**src/rtl/eth_rx_frame_parser.sv**
```systemverilog
// Purpose: parse one received Ethernet frame (dest MAC .. FCS), filter on dest MAC,
//          extract ethertype, forward payload with FCS stripped, check CRC32/length.
// Latency: payload byte out 1 cycle after the inclk that pushes it out of a 4-byte delay
//          line; hdr_valid 1 cycle after byte 13; out_done 1 cycle after in_done.
// Backpressure: none; inclk may assert every cycle and outputs are strobes.
// Ports:
//   clk, rst               clock, synchronous active-high reset
//   my_mac                 station address (frame byte 0 = my_mac[47:40])
//   inclk, in, in_done     byte strobe, byte, end-of-frame pulse
//   outclk, out            payload byte strobe and byte
//   hdr_valid, ethertype   header-latched pulse, big-endian ethertype
//   out_done, out_ok       per-frame verdict pulse and qualifier
//   good_cnt, bad_cnt      saturating verdict counters
module eth_rx_frame_parser #(
  parameter int MIN_FRAME_LEN = 64,
  parameter int MAX_FRAME_LEN = 1518
) (
  input  logic        clk,
  input  logic        rst,
  input  logic [47:0] my_mac,
  input  logic        inclk,
  input  logic [7:0]  in,
  input  logic        in_done,
  output logic        outclk,
  output logic [7:0]  out,
  output logic        hdr_valid,
  output logic [15:0] ethertype,
  output logic        out_done,
  output logic        out_ok,
  output logic [15:0] good_cnt,
  output logic [15:0] bad_cnt
);

  localparam logic [31:0] POLY    = 32'hEDB8_8320;
  localparam logic [31:0] RESIDUE = 32'hDEBB_20E3;
  localparam logic [10:0] MIN_LEN = 11'(MIN_FRAME_LEN);
  localparam logic [10:0] MAX_LEN = 11'(MAX_FRAME_LEN);

  typedef enum logic [2:0] {ST_IDLE, ST_HEADER, ST_PAYLOAD, ST_DROP, ST_VERDICT} state_t;

  state_t          state;
  logic [31:0]     crc;
  logic [10:0]     cnt;        // bytes received so far in this frame
  logic            mac_hit;    // dest bytes so far match my_mac
  logic            bc_hit;     // dest bytes so far are all 0xFF
  logic [7:0]      eth_hi;
  logic [3:0][7:0] dl;         // payload delay line, dl[3] oldest
  logic [2:0]      fill;

  logic            start;
  logic            drop_now;
  logic            mac_m;
  logic            bc_m;
  logic            verdict_ok;
  logic [31:0]     crc_n;
  logic [10:0]     cnt_n;

  function automatic logic [31:0] crc_byte(input logic [31:0] c, input logic [7:0] d);
    logic [31:0] r;
    r = c ^ {24'h0, d};
    for (int i = 0; i < 8; i++) begin
      r = r[0] ? ((r >> 1) ^ POLY) : (r >> 1);
    end
    return r;
  endfunction

  function automatic logic [7:0] mac_byte(input logic [47:0] m, input logic [2:0] i);
    case (i)
      3'd0:    return m[47:40];
      3'd1:    return m[39:32];
      3'd2:    return m[31:24];
      3'd3:    return m[23:16];
      3'd4:    return m[15:8];
      3'd5:    return m[7:0];
      default: return 8'h00;
    endcase
  endfunction

  // Next CRC/count include a byte arriving with in_done, so the verdict sees it.
  always_comb begin
    start = inclk && (state == ST_IDLE || state == ST_VERDICT);
    crc_n = crc;
    cnt_n = cnt;
    if (inclk) begin
      crc_n = crc_byte(start ? 32'hFFFF_FFFF : crc, in);
      if (start)               cnt_n = 11'd1;
      else if (cnt != 11'h7FF) cnt_n = cnt + 11'd1;
    end
    mac_m      = mac_hit && (in == mac_byte(my_mac, cnt[2:0]));
    bc_m       = bc_hit && (in == 8'hFF);
    drop_now   = (state == ST_HEADER) && inclk && (cnt == 11'd5) && !mac_m && !bc_m;
    verdict_ok = (crc_n == RESIDUE) && (cnt_n >= MIN_LEN) && (cnt_n <= MAX_LEN);
  end

  always_ff @(posedge clk) begin
    if (rst) begin
      state     <= ST_IDLE;
      crc       <= 32'hFFFF_FFFF;
      cnt       <= '0;
      mac_hit   <= 1'b0;
      bc_hit    <= 1'b0;
      eth_hi    <= '0;
      dl        <= '0;
      fill      <= '0;
      outclk    <= 1'b0;
      out       <= '0;
      hdr_valid <= 1'b0;
      ethertype <= '0;
      out_done  <= 1'b0;
      out_ok    <= 1'b0;
      good_cnt  <= '0;
      bad_cnt   <= '0;
    end else begin
      outclk    <= 1'b0;
      hdr_valid <= 1'b0;
      out_done  <= 1'b0;
      crc       <= crc_n;
      cnt       <= cnt_n;

      case (state)
        // VERDICT is the out_done cycle; a byte here starts the next frame.
        ST_IDLE, ST_VERDICT: begin
          if (inclk) begin
            state   <= ST_HEADER;
            mac_hit <= (in == my_mac[47:40]);
            bc_hit  <= (in == 8'hFF);
            dl      <= '0;
            fill    <= '0;
          end else begin
            state <= ST_IDLE;
          end
        end
        ST_HEADER: begin
          if (inclk) begin
            if (cnt < 11'd6) begin
              mac_hit <= mac_m;
              bc_hit  <= bc_m;
            end
            if (drop_now) state <= ST_DROP;
            if (cnt == 11'd12) eth_hi <= in;
            if (cnt == 11'd13) begin
              ethertype <= {eth_hi, in};
              hdr_valid <= 1'b1;
              state     <= ST_PAYLOAD;
            end
          end
        end
        ST_PAYLOAD: begin
          if (inclk) begin
            dl <= {dl[2:0], in};
            if (fill == 3'd4) begin
              if (cnt_n <= MAX_LEN) begin
                outclk <= 1'b1;
                out    <= dl[3];
              end
            end else begin
              fill <= fill + 3'd1;
            end
          end
        end
        ST_DROP: begin
          if (in_done) state <= ST_IDLE;
        end
        default: state <= ST_IDLE;
      endcase

      // A frame rejected on its last dest byte gets no verdict even if in_done coincides.
      if (in_done && (state == ST_HEADER || state == ST_PAYLOAD) && !drop_now) begin
        out_done <= 1'b1;
        out_ok   <= verdict_ok;
        if (verdict_ok) begin
          if (good_cnt != 16'hFFFF) good_cnt <= good_cnt + 16'd1;
        end else begin
          if (bad_cnt != 16'hFFFF) bad_cnt <= bad_cnt + 16'd1;
        end
        state <= ST_VERDICT;
      end
    end
  end

endmodule

```
**config.mk**
```make
export PLATFORM = ihp-sg13g2
export DESIGN_NAME = eth_rx_frame_parser
export DESIGN_NICKNAME = d
export VERILOG_FILES = /design/src/rtl/eth_rx_frame_parser.sv
export SDC_FILE = /design/constraint.sdc
export NUM_CORES = 1
export LEC_CHECK = 0
export ABC_AREA = 0
export BUFFER_PORTS_ARGS = -buffer_cell sg13g2_buf_2
export CORE_UTILIZATION = 60
export DETAILED_ROUTE_END_ITERATION = 8
export GPL_TIMING_DRIVEN = 0
export HOLD_SLACK_MARGIN = 0.08
export PLACE_DENSITY = 0.87
export SLEW_MARGIN = 20
export SYNTH_ARGS = -nofsm -noshare
export SYNTH_HDL_FRONTEND = slang
export SYNTH_SLANG_ARGS = --single-unit
```
**constraint.sdc**
```tcl
create_clock -name clk -period 4.5 [get_ports clk]
set_input_delay 0.45 -clock clk [delete_from_list [all_inputs] [get_ports clk]]
set_output_delay 0.45 -clock clk [all_outputs]
set_load 0.1 [all_outputs]
```
# Word level (Yosys, flattened, before mapping)
# Index checks and enable logic that the tools add are counted.
[totals]
ff_bits = 151
inputBits = 60
output_inout_bits = 60
wordCells = 145
[op_classes]
n_addsub = 4
magnitude_cmp = 3
eq_ne = 31
mux = 39
n_bitwise = 14
reduce_logical = 34
[ops]
columns = ["op", "count"]
rows = [
  ["2-to-1 mux 32 bit", 12],
  ["inverter 13 -> 14 bit", 8],
  ["case mux 32 bit (2 select lines)", 1],
  ["case mux 8 bit (6 select lines)", 1],
  ["2-to-1 mux 11 bit", 3],
  ["adder 16 x 1 -> 16 bit (second input constant)", 2],
  ["== test 32 bit (second input constant)", 1],
  ["!= test 16 bit (second input constant)", 2],
  ["XOR 32 x 8 -> 32 bit", 1],
  ["2-to-1 mux 3 bit", 8],
  ["== test 11 x 4 -> 1 bit (second input constant)", 2],
  ["AND reduction 4 bit", 5],
  ["== test 8 bit", 2],
  ["AND reduction 3 bit", 5],
  ["== test 3 x 2 -> 1 bit (second input constant)", 4],
  ["== test 3 bit (second input constant)", 4],
  ["!= test 2 bit (second input constant)", 6],
  ["case mux 3 bit (4 select lines)", 1],
  ["adder 11 x 1 -> 11 bit (second input constant)", 1],
  ["== test 11 x 3 -> 1 bit (second input constant)", 1],
  [">= comparator 11 x 7 -> 1 bit (second input constant)", 1],
  ["<= comparator 11 bit (second input constant)", 1],
  ["logical AND 1 bit", 11],
  ["less-than comparator 11 x 3 -> 1 bit (second input constant)", 1],
  ["19 further kinds", 41],
]

# Depth between registers and ports, before layout
# Gate-level depths: netlist (run 1).
[logic_depth]
word_depth = 27
depth_mapped = 16
depth_no_buf = 11

# Least setup slack after synthesis (run 1)
# Ideal clock, no wire load.
[synth_timing]
path_kind = "input port to flip-flop"
startpoint = "in inclk"
endpoint = "reg good_cnt[10]"
setup_ps = 122
arrival_ps = 2269
required_time_ps = 4378
path_slack_ps = 2109
path_stages = 15
n_path_buf = 5
path_cell_list = "buf_2 -> buf_4 -> a21oi_2 -> xnor2_1 -> buf_2 -> xnor2_1 -> xnor2_1 -> xor2_1 -> nand4_1 -> a22oi_1 -> nand4_1 -> buf_4 -> buf_8 -> nor3_2 -> mux2_1"
[synth_via]
elab_chain_cells = 22
word_cells_on_any_way = 34
cone_classes = "2 x order compare; 1 x eq/ne; 12 x mux; 9 x bitwise; 10 x reduce/logical"
[synth_rtl]
columns = ["element", "line", "source"]
rows = [
  ["from (decl)", "21", "input logic inclk,"],
  ["logical AND 1 bit", "81", "start = inclk && (state == ST_IDLE || state == ST_VERDICT);"],
  ["2-to-1 mux 32 bit", "85", "crc_n = crc_byte(start ? 32'hFFFF_FFFF : crc, in);"],
  ["XOR 32 x 8 -> 32 bit", "60", "r = c ^ {24'h0, d};"],
  ["inverter 13 -> 14 bit (no source line)", "n/a", ""],
  ["2-to-1 mux 32 bit", "62", "r = r[0] ? ((r >> 1) ^ POLY) : (r >> 1);"],
  ["2-to-1 mux 32 bit or inverter 13 -> 14 bit (tied branches)", "n/a", ""],
  ["inverter 13 -> 14 bit (no source line) or 2-to-1 mux 32 bit (tied branches)", "n/a", ""],
  ["2-to-1 mux 32 bit", "62", ""],
  ["[... 5 more ...]", "n/a", ""],
  ["inverter 13 -> 14 bit (no source line)", "n/a", ""],
  ["2-to-1 mux 32 bit", "62", ""],
  ["inverter 13 -> 14 bit (no source line)", "n/a", ""],
  ["2-to-1 mux 32 bit", "62", ""],
  ["2-to-1 mux 32 bit", "84", "if (inclk) begin"],
  ["== test 32 bit", "92", "verdict_ok = (crc_n == RESIDUE) && (cnt_n >= MIN_LEN) && (cnt_n <= MAX_LEN);"],
  ["logical AND 1 bit (2 in a row)", "92", ""],
  ["AND reduction 3 bit (no source line) *", "n/a", ""],
  ["to (signal assigned)", "172", "if (good_cnt != 16'hFFFF) good_cnt <= good_cnt + 16'd1;"],
  ["to (decl)", "30", "output logic [15:0] good_cnt,"],
]
# Every way passes the cells marked *; elsewhere a longest branch is shown, timed or not.
# A chain may end at the register's enable or synchronous reset.

# Worst setup path after layout (run 1)
[layout_timing]
startpoint = "reg state[0]"
endpoint = "reg good_cnt[13]"
[layout_via]
elab_chain_cells = 24
word_cells_on_any_way = 41
cone_classes = "2 x order compare; 4 x eq/ne; 12 x mux; 9 x bitwise; 14 x reduce/logical"
[layout_rtl]
columns = ["element", "line", "source"]
rows = [
  ["from (decl)", "41", "state_t state;"],
  ["from (signal assigned)", "97", "state <= ST_IDLE;"],
  ["from (signal assigned)", "124", "state <= ST_HEADER;"],
  ["from (signal assigned)", "130", "state <= ST_IDLE;"],
  ["== test 3 bit or zero test 3 bit (tied branches)", "81", ""],
  ["logical OR 1 bit", "81", ""],
  ["logical AND 1 bit", "81", ""],
  ["2-to-1 mux 32 bit", "85", ""],
  ["XOR 32 x 8 -> 32 bit", "60", ""],
  ["inverter 13 -> 14 bit (no source line)", "n/a", ""],
  ["2-to-1 mux 32 bit", "62", ""],
  ["2-to-1 mux 32 bit or inverter 13 -> 14 bit (tied branches)", "n/a", ""],
  ["[... 7 more ...]", "n/a", ""],
  ["inverter 13 -> 14 bit (no source line)", "n/a", ""],
  ["2-to-1 mux 32 bit", "62", ""],
  ["inverter 13 -> 14 bit (no source line)", "n/a", ""],
  ["2-to-1 mux 32 bit", "62", ""],
  ["2-to-1 mux 32 bit", "84", ""],
  ["== test 32 bit", "92", ""],
  ["logical AND 1 bit (2 in a row)", "92", ""],
  ["AND reduction 3 bit (no source line) *", "n/a", ""],
]
# Marks and branches as above.

==> results.sh, run 1 <==
export IMPL_crit_top_cell="buf_1"
export IMPL_gr_usage_all_layers_pct=12.8
export IMPL_cts_resized=0
export IMPL_hold_buffers=0
export IMPL_ys_ff_latch=151
export IMPL_layout_common_cells="dfrbpq_1, tiehi, buf_1"
export IMPL_viasPerCell=6.11
export IMPL_clkTransAtPathRegs_ns=0.03
export IMPL_fp_dieH_microns=203
export IMPL_yosys_top_cells_area="dfrbpq_1, xnor2_1, a21oi_1"
export IMPL_synth_cells=1098
export IMPL_status="finished with violations"
export IMPL_combPwrFrac_pct=19.9
export IMPL_fmax_ghz=0.295
export IMPL_antenna_found_initial=0
export IMPL_ys_seq_area_share_pct=43.7
export IMPL_grt_max_degree=17
export IMPL_final_nets=1542
export IMPL_grt_overflow=0
export IMPL_power_density_mw_per_mm2=208
export IMPL_cts_tree="built"
export IMPL_postCtsSetupBuffers=0
export IMPL_holdPathEnd="dl[15]"
export IMPL_first_iter_violations=826
export IMPL_clockPowerShare_pct=35.3
export IMPL_hold_viol=0
export IMPL_cp_arrival_ns=3.64
export IMPL_cp_max_fo=8
export IMPL_finalSetupViolCount=0
export IMPL_dieArea_sq_mm=0.0412
export IMPL_timing_reg2reg_worst_path_depth=20
export IMPL_ios=120
export IMPL_p_sw_mw=1.04
export IMPL_cp_start_kind="register"
export IMPL_gp_congestion=0.501
export IMPL_core_region_area_sq_mm=0.0279
export IMPL_grt_pass1_wl_microns=61700
export IMPL_ant_nets=0
export IMPL_drc=0
export IMPL_drv_fanout=1
export IMPL_maxCapViolations=0
export IMPL_final_area_sq_mm=0.0211
export IMPL_period_minus_slack_ns=3.38
export IMPL_place_area_sq_mm=0.0195
export IMPL_cts_sinks=151
export IMPL_drv_slew=0
export IMPL_cts_root_buf="buf_8"
export IMPL_peakVddDrop_mv=4.73
export IMPL_crit_family="buffers and inverters"
export IMPL_maxSlewHeadroom_pct=81.7
export IMPL_finalCritPeriodShare_pct=75.2
export IMPL_cts_buffers=49
export IMPL_fin_skew_ns=0.0244
export IMPL_synth_main_ff_cell="dfrbpq_1"
export IMPL_max_slew_worst_pin_slew_ns=0.459
export IMPL_start_util_pct=60.7
export IMPL_routed_wl_microns=39700
export IMPL_leakage_nw=556
export IMPL_violations="max-fanout violations"
export IMPL_die_w_microns=203
export IMPL_p_sw_share_pct=23.7
export IMPL_ys_warn_count=1
export IMPL_cp_cell_sequence="buf_8 > buf_1 > nor2_2 > buf_8 > buf_1 > buf_2 > buf_1 > buf_1 > buf_1 > nor2_1 > xor2_1 > a221oi_1 > nand4_1 > nor4_2 > nand4_1 > buf_4 > buf_8 > buf_1 > nor3_2 > mux2_1"
export IMPL_portBuffers=110
export IMPL_vias=9094
export IMPL_r2r_start="state[0]"
export IMPL_clock_latency_ns=0.38
export IMPL_synth_cell_types=36
export IMPL_reg2reg_to="good_cnt[13]"
export IMPL_first_pass_iters=5
export IMPL_p_int_mw=3.35
export IMPL_antenna_cells=0
export IMPL_cp_num_buf_inv=11
export IMPL_cp_required_ns=4.75
export IMPL_clock_tree_buffer_depth=3
export IMPL_syn_to_final_growth_pct=24.6
export IMPL_htreeDepth=5
export IMPL_timing_hold_ws_ns=0.275
export IMPL_holdPathStages=2
export IMPL_synth_largest_area_cell="dfrbpq_1"
export IMPL_dp_hpwl_microns=30200
export IMPL_hp_start="dl[7]"
export IMPL_grt_pass1_vias=8864
export IMPL_avgRoutedWirePerCell_microns=26.6
export IMPL_rsz0062_at_grt="no"
export IMPL_drive_above_1_share_pct=13.4
export IMPL_rows=44
export IMPL_synth_area_per_cell_sq_um=15.4
export IMPL_slowest_delay_ns=0.24
export IMPL_path_class="reg -> reg"
export IMPL_synth_top_area_share_pct=43.7
export IMPL_nWellTaps=0
export IMPL_reg2reg_slack_ns=1.12
export IMPL_crit_path_end_kind="register"
export IMPL_hold_path_class="reg -> reg"
export IMPL_critPathSlowestCell="nor4_2"
export IMPL_seq_power_share_pct=44.9
export IMPL_synth_area_sq_mm=0.0169
export IMPL_setup_tns_ns=0
-- worst max path at each step --
stage / cells past startpoint / to / slack, ns / startpoint
finish: 20 / good_cnt[13] / 1.12 / state[0]
global route: 20 / good_cnt[10] / 0.93 / state[0]
CTS: 20 / good_cnt[10] / 1.15 / state[0]
detailed placement: 20 / good_cnt[10] / 1.17 / state[0]
global placement: 15 / good_cnt[10] / 1.60 / inclk
floorplan: 15 / good_cnt[10] / 2.11 / inclk
-- worst min-delay path: stages, from the launching register on --
cell and delay, ns:
dfrbpq_1 0.18, nand2_1 0.03, a21oi_1 0.05
-- kinds of logic after synthesis --
| group | count (synthesis) | synth area share (%) |
|---|---|---|
| DFF | 151 | 43.7 |
| xor gates and xnor gates | 110 | 9.44 |
| buffers and inverters | 121 | 5.76 |
| muxes | 38 | 4.31 |
| AOI/OAI and AO/OA | 200 | 11.7 |
| and+or+nand+nor | 477 | 25.0 |
| other | 1 | 0.0429 |
-- routing by layer --
layer   up-vias  wire length, microns  part of all wire, %  GRT usage, %
Metal5        -                    43                 0.11             0
Metal1     4481                     -                    -             -
Metal3      495                 15500                   39          17.7
Metal2     4111                 20900                   53          35.1
Metal4        7                  3210                  8.1         0.660
-- power by group through the flow --
stage / registers, mW / clock network (mW) / logic [mW]
2_1_floorplan: 1.97 / 0 / 0.637
3_3_place_gp: 1.98 / 0 / 0.799
3_5_place_dp: 1.98 / 0 / 0.844
4_1_cts: 1.97 / 1.55 / 0.854
5_1_grt: 1.97 / 1.61 / 0.941
6_report: 1.97 / 1.55 / 0.873
-- final cells by class --
class                      count  area [sq um]
multi-input combinational    825          8540
sequential                   151          7400
fill                        1220          6770
timing repair buffer         183          1530
clock buffer                  49          1500
tie                          151          1100
buffer                        95           831
inverter                      26           143
clock inverter                 9          49.0
-- stage by stage --
stage	power, mW	instances	worst slack, ns	utilization [%]
global placement	2.78	1358	1.60	68.2
finish	4.39	1489	1.12	75.7
detailed placement	2.83	1431	1.17	70.1
global route	4.53	1489	0.934	75.7
CTS	4.38	1489	1.15	75.7
floorplan	2.61	1248	2.11	-
-- cell usage after synthesis, drive strengths merged, types with 8 or more instances --
library cell	count
a21o	10
a21oi	119
a221oi	12
a22oi	19
and2	9
and4	8
buf	95
dfrbpq	151
inv	26
mux2	36
nand2	130
nand2b	26
nand3	45
nand3b	12
nand4	20
nor2	109
nor2b	33
nor3	21
nor4	14
o21ai	40
or2	19
or3	22
xnor2	85
xor2	25
-- sequential cells by signal (all words and copies together), names as in the netlist --
name / cells
crc: 32
dl: 32
bad_cnt: 16
ethertype: 16
good_cnt: 16
cnt: 11
eth_hi: 8
out: 8
fill: 3
state: 3
bc_hit: 1
hdr_valid: 1
mac_hit: 1
out_done: 1
out_ok: 1
outclk: 1
(Power assumes the default switching activity.)
==> inputs of run 2 (changes only) <==
CORE_UTILIZATION = 59   (was 60)
PLACE_DENSITY = 0.86   (was 0.87)
clock period = 3.2 ns   (was 4.5 ns; I/O delays follow)
==> run 2 against run 1 <==
  * Non-clock buffer count grew 9
  * First-iteration DRC count shrank 18%
  * Critical path depth is the same
  * Largest cell class unchanged
  * Design area grew 0.39%
  * Sequential power grew 41%
  * The run still ends with max-fanout violations unresolved
  * Final cell count grew 0.60%
  * Via count shrank 0.55%
  * Sequential share of layout area shrank 0.14 points
  * Register-to-register slack lost 0.95 ns
  * Clock power grew 40%
  * Clock-buffer cell count is the same
==> results.sh, run 2 (synthesis gave the netlist of run 1 again) <==
export IMPL_status="finished with violations"
export IMPL_violations="max-fanout violations"
export IMPL_cts_tree="built"
export IMPL_leakage_nw=565
export IMPL_final_nets=1551
export IMPL_grt_overflow=0
export IMPL_metal3_length_microns=15600
export IMPL_dr_wl_metal4_microns=2620
export IMPL_path_class="reg -> reg"
export IMPL_avgRoutedWirePerCell_microns=26.5
export IMPL_p_sw_mw=1.46
export IMPL_gr_usage_all_layers_pct=12.7
export IMPL_portBuffers=110
export IMPL_setup_tns_ns=0
export IMPL_p_int_mw=4.73
export IMPL_rows=44
export IMPL_routed_wl_microns=39700
export IMPL_cts_sinks=151
export IMPL_hold_buffers=0
export IMPL_cp_start_kind="register"
export IMPL_die_w_microns=204
export IMPL_drv_slew=0
export IMPL_fp_dieH_microns=204
export IMPL_start_util_pct=60.2
export IMPL_maxSlewHeadroom_pct=84.0
export IMPL_fin_skew_ns=0.0219
export IMPL_cp_required_ns=3.45
export IMPL_fill_cells=1242
export IMPL_grt_pass1_vias=8777
export IMPL_first_pass_iters=5
export IMPL_combPwrFrac_pct=20.2
export IMPL_pre_cts_ws_ns=-0.107
export IMPL_layout_common_cells="dfrbpq_1, tiehi, buf_1"
export IMPL_drc=0
export IMPL_antenna_cells=0
export IMPL_cts_root_buf="buf_8"
export IMPL_crit_top_cell="xnor2_1"
export IMPL_dieArea_sq_mm=0.0418
export IMPL_cp_num_buf_inv=9
export IMPL_ant_nets=0
export IMPL_hp_start="in[6]"
export IMPL_finalCritPeriodShare_pct=94.8
export IMPL_p_sw_share_pct=23.6
export IMPL_core_region_area_sq_mm=0.0281
export IMPL_max_slew_worst_pin_slew_ns=0.401
export IMPL_cp_arrival_ns=3.28
export IMPL_drv_fanout=1
export IMPL_fmax_ghz=0.330
export IMPL_reg_top3="crc: 32 flops, dl: 32 flops"
export IMPL_power_density_mw_per_mm2=292
export IMPL_htreeDepth=5
export IMPL_cts_buffers=49
export IMPL_place_area_sq_mm=0.0195
export IMPL_ff_latch_area_sq_mm=0.00740
export IMPL_period_minus_slack_ns=3.03
export IMPL_holdPathStages=3
export IMPL_hold_path_class="in -> reg"
export IMPL_peakVddDrop_mv=5.64
export IMPL_grt_pass1_wl_microns=61700
export IMPL_syn_to_final_growth_pct=25.1
export IMPL_multiInputGateArea_sq_mm=0.00854
export IMPL_nWellTaps=0
export IMPL_dp_hpwl_microns=30200
export IMPL_hold_viol=0
export IMPL_clkTransAtPathRegs_ns=0.03
export IMPL_drive_above_1_share_pct=13.9
export IMPL_antenna_found_initial=0
export IMPL_timing_hold_ws_ns=0.142
export IMPL_utilization_pct=75.3
export IMPL_crit_family="buffers and inverters"
export IMPL_r2r_start="state[1]"
export IMPL_timing_reg2reg_worst_path_depth=20
export IMPL_maxCapViolations=0
export IMPL_cp_max_fo=8
export IMPL_viasPerCell=6.04
export IMPL_final_area_sq_mm=0.0212
export IMPL_slowest_delay_ns=0.22
export IMPL_holdPathEnd="eth_hi[6]"
export IMPL_top_layer="Metal4"
export IMPL_cp_cell_sequence="buf_8 > buf_1 > nor2_2 > buf_8 > buf_2 > a21oi_2 > xnor2_1 > buf_4 > xnor2_1 > xnor2_1 > buf_1 > xnor2_1 > nand4_1 > a22oi_1 > nand4_1 > buf_4 > buf_8 > buf_2 > nor3_2 > mux2_1"
export IMPL_critPathSlowestCell="xnor2_1"
export IMPL_reg2reg_slack_ns=0.17
export IMPL_ios=120
export IMPL_clockPowerShare_pct=35.0
export IMPL_clock_tree_buffer_depth=3
export IMPL_seq_power_share_pct=44.7
export IMPL_reg2reg_to="good_cnt[10]"
export IMPL_grt_max_degree=17
export IMPL_gp_congestion=0.464
export IMPL_first_iter_violations=681
export IMPL_setup_slack_ns=0.167
export IMPL_crit_path_end_kind="register"
export IMPL_clock_latency_ns=0.38
export IMPL_finalSetupViolCount=0
export IMPL_vias=9044
export IMPL_rsz0062_at_grt="no"
export IMPL_metal2_length_microns=21400
run 2: cell types whose count changed in the layout (fill, tap and decap cells not counted):
| cell | previous run | this run |
|---|---|---|
| buf_2 | 124 | 133 |
run 2: worst max-delay path by stage:
stage,from,to,slack (ns),cells past startpoint
global route,state[0],good_cnt[10],0.005,20
detailed placement,state[0],good_cnt[10],-0.11,20
CTS,state[0],good_cnt[10],0.01,20
global placement,in[1],good_cnt[10],0.40,12
finish,state[1],good_cnt[10],0.17,20
floorplan,good_cnt[1],good_cnt[12],0.90,13
run 2: power groups by stage:
| stage | sequential (mW) | clock [mW] | combinational (mW) |
|---|---|---|---|
| after floorplan | 2.78 | 0 | 0.896 |
| after global placement | 2.78 | 0 | 1.12 |
| after detailed placement | 2.79 | 0 | 1.18 |
| after CTS | 2.77 | 2.18 | 1.20 |
| after global routing | 2.78 | 2.27 | 1.36 |
| final | 2.77 | 2.17 | 1.25 |
run 2: timing repair:
action | CTS | global route
setup buffers | 2 | 7
gates cloned | 0 | 0
setup endpoints to repair | 22 | 27
resized for setup | 2 | 5
pin swaps | 2 | 5
run 2: tightest hold or removal path: cells and delay by family:
kind | cells | cell delay, ns
AO/OA/AOI/OAI | 1 | 0.05
buffers and inverters | 1 | 0.07
AND/OR/NAND/NOR | 1 | 0.04
run 2: through the flow:
stage | power, mW | std cells
3_5_place_dp | 3.97 | 1431
3_3_place_gp | 3.91 | 1358
5_1_grt | 6.41 | 1498
6_report | 6.19 | 1498
2_1_floorplan | 3.67 | 1248
4_1_cts | 6.15 | 1491
run 2: final cells by class:
type,instances,share of cell area (%)
inverters,26,0.677
clock inverters,9,0.231
clock buffers,49,7.11
plain buffers,95,3.93
multi-input cells,825,40.3
flip-flops and latches,151,34.9
repair buffers,192,7.60
tie cells,151,5.18
run 2: layer usage:
metal | vias up | global-route usage, %
Metal1 | 4491 | -
Metal2 | 4115 | 34.1
Metal4 | 0 | 0.938
Metal5 | - | 0
Metal3 | 438 | 17.6
==> inputs of run 3 (changes only) <==
ABC_AREA = 1   (was 0)
CORE_UTILIZATION = 60   (was 59)
PLACE_DENSITY = 0.87   (was 0.86)
==> run 3 against run 2 <==
  * The run still ends with max-fanout violations unresolved
  * Clock-buffer cell count is the same
  * Fmax grew 0.60%
  * Die area grew 2.8%
  * Worst setup slack gained 0.018 ns
  * Sequential power shrank 2%
  * Critical endpoint is now bad_cnt[7]
  * Largest power group unchanged
==> results.sh, run 3 <==
export IMPL_power_density_mw_per_mm2=289
export IMPL_fp_dieH_microns=207
export IMPL_max_slew_worst_pin_slew_ns=0.477
export IMPL_final_nets=1819
export IMPL_fin_skew_ns=0.0109
export IMPL_placed_cells=1704
export IMPL_synth_cells=1393
export IMPL_viasPerCell=5.98
export IMPL_timing_hold_ws_ns=0.251
export IMPL_clock_tree_buffer_depth=3
export IMPL_finalNonFillerCells=1766
export IMPL_rsz0062_at_grt="no"
export IMPL_cp_required_ns=3.44
export IMPL_routed_wl_microns=44600
export IMPL_leakage_nw=598
export IMPL_ys_ff_latch=151
export IMPL_cts_sinks=151
export IMPL_hold_viol=0
export IMPL_cp_arrival_ns=3.25
export IMPL_yosys_top_cells_count="nand2_1, nor2_1, dfrbpq_1"
export IMPL_crit_path_end_kind="register"
export IMPL_final_area_sq_mm=0.0219
export IMPL_path_class="reg -> reg"
export IMPL_r2r_start="state[0]"
export IMPL_maxSlewHeadroom_pct=81.0
export IMPL_layout_commonest_cell="nand2_1"
export IMPL_gp_congestion=0.524
export IMPL_synth_area_per_cell_sq_um=12.8
export IMPL_cts_buffers=49
export IMPL_drv_fanout=1
export IMPL_metal2_length_microns=20500
export IMPL_synth_area_sq_mm=0.0178
export IMPL_fmax_ghz=0.332
export IMPL_portBuffers=109
export IMPL_hold_buffers=0
export IMPL_metal3_length_microns=20000
export IMPL_dieArea_sq_mm=0.0429
export IMPL_cts_tree="built"
export IMPL_period_minus_slack_ns=3.01
export IMPL_cp_start_kind="register"
export IMPL_reg_top3="crc: 32 flops, dl: 32 flops"
export IMPL_holdPathEnd="state[1]"
export IMPL_grt_pass1_vias=9894
export IMPL_hold_path_class="in -> reg"
export IMPL_cp_max_fo=8
export IMPL_htreeDepth=5
export IMPL_ios=120
export IMPL_holdPathStages=4
export IMPL_synth_main_ff_cell="dfrbpq_1"
export IMPL_gr_usage_all_layers_pct=13.6
export IMPL_die_w_microns=207
export IMPL_worstSetupStartpoint="state[0]"
export IMPL_clkTransAtPathRegs_ns=0.03
export IMPL_layout_common_cells="nand2_1, nor2_1, dfrbpq_1, tiehi, inv_1"
export IMPL_yosys_top_cells_area="dfrbpq_1, nand2_1, nor2_1"
export IMPL_first_pass_iters=5
export IMPL_grt_overflow=0
export IMPL_dr_wl_metal4_microns=3940
export IMPL_peakVddDrop_mv=10.6
export IMPL_timing_reg2reg_worst_path_depth=25
export IMPL_drv_slew=0
export IMPL_antenna_cells=0
export IMPL_reg2reg_slack_ns=0.19
export IMPL_ys_warn_count=1
export IMPL_synth_largest_area_cell="dfrbpq_1"
export IMPL_grt_max_degree=17
export IMPL_start_util_pct=60.9
export IMPL_synth_top_area_share_pct=41.6
export IMPL_vias=10552
export IMPL_drive_above_1_share_pct=14.2
export IMPL_synth_most_common_cell="nand2_1"
export IMPL_clock_latency_ns=0.37
export IMPL_syn_to_final_growth_pct=22.8
export IMPL_ant_nets=0
export IMPL_first_iter_violations=731
export IMPL_avgRoutedWirePerCell_microns=25.2
export IMPL_dp_hpwl_microns=34200
export IMPL_drc=0
export IMPL_violations="max-fanout violations"
export IMPL_grt_pass1_wl_microns=67100
export IMPL_finalCritPeriodShare_pct=94.2
export IMPL_place_area_sq_mm=0.0202
export IMPL_cts_root_buf="buf_8"
export IMPL_core_region_area_sq_mm=0.0292
export IMPL_finalSetupViolCount=0
export IMPL_setup_tns_ns=0
export IMPL_ys_seq_area_share_pct=41.6
export IMPL_antenna_found_initial=0
export IMPL_hp_start="in_done"
export IMPL_status="finished with violations"
export IMPL_nWellTaps=0
export IMPL_fill_cells=1324
export IMPL_maxCapViolations=0
export IMPL_reg2reg_to="bad_cnt[7]"
export IMPL_rows=45
export IMPL_synth_cell_types=31
[run 3: cell types whose count changed after synthesis, moves of 36 or more]
cell | previous run | this run
xnor2_1 | 85 | 39
mux2_1 | 36 | 0
nand2_1 | 130 | 401
nand3_1 | 45 | 109
a21oi_1 | 114 | 72
nor2_1 | 108 | 153
inv_1 | 25 | 118
nand2_2 | 0 | 43
[run 3: cells by family (layout without fill, tap and decap cells)]
group,count (synthesis),in the layout,synth area share [%]
DFF,151,151,41.6
and+or+nand+nor,827,827,37.5
AOI/OAI and AO/OA,181,181,9.80
other,1,151,0.0408
xor gates and xnor gates,43,43,3.51
buffers and inverters,190,413,7.58
[run 3: layout make-up]
type                    count  area [sq um]  area share (%)
multi-input cells        1051          9050            41.4
flip-flops and latches    151          7400            33.9
clock buffers              49          1500            6.88
repair buffers            165          1410            6.45
tie cells                 151          1100            5.01
inverters                 123           679            3.11
plain buffers              67           670            3.06
clock inverters             9          49.0           0.224
[run 3: worst max-delay path by stage]
stage,to,slack (ns),cells past startpoint
after floorplan,good_cnt[8],0.96,22
after detailed placement,good_cnt[11],-0.38,25
after CTS,good_cnt[12],0.06,23
final,bad_cnt[7],0.19,25
after global routing,bad_cnt[1],0.01,24
after global placement,good_cnt[11],0.49,19
[run 3: layer usage]
layer / part of all wire, % / track usage [%]
Metal3: 45 / 21.8
Metal2: 46 / 32.8
Metal5: 0.30 / 0
Metal4: 8.9 / 1.03
[run 3: power by group]
group | switching (mW) | internal (mW)
Sequential | 0.0469 | 2.67
Combinational | 0.976 | 0.443
Clock | 0.684 | 1.49
[run 3: worst max-delay path: stages (launching register included)]
cell	delay (ns)
dfrbpq_1	0.20
nor2_2	0.14
nand2_2	0.15
buf_8	0.12
buf_1	0.16
nand3_1	0.07
nand2_1	0.09
buf_8	0.10
buf_2	0.14
xnor2_1	0.12
buf_2	0.12
nand2_1	0.04
nand2_1	0.11
nand2_1	0.06
nand3_1	0.13
nand2_1	0.10
nand2_1	0.07
nor2_1	0.11
nand3_1	0.14
nor2_2	0.18
nand2_2	0.09
buf_8	0.09
buf_1	0.13
nand2_1	0.07
nand2_1	0.07
a21oi_1	0.09
[run 3: what timing repair did]
item                       4_1_cts  5_1_grt
setup buffers                    4        0
gates cloned                     0        0
setup endpoints to repair       12       29
gates resized for setup          1        6
pin swaps                        2        1
[run 3: per-stage QoR]
step	power, mW	setup WS (ns)	utilization [%]
after floorplan	3.70	0.960	-
after global placement	3.99	0.490	68.0
after detailed placement	4.08	-0.375	69.3
after CTS	6.26	0.0600	74.7
after global routing	6.52	0.00986	74.8
final	6.31	0.186	74.8
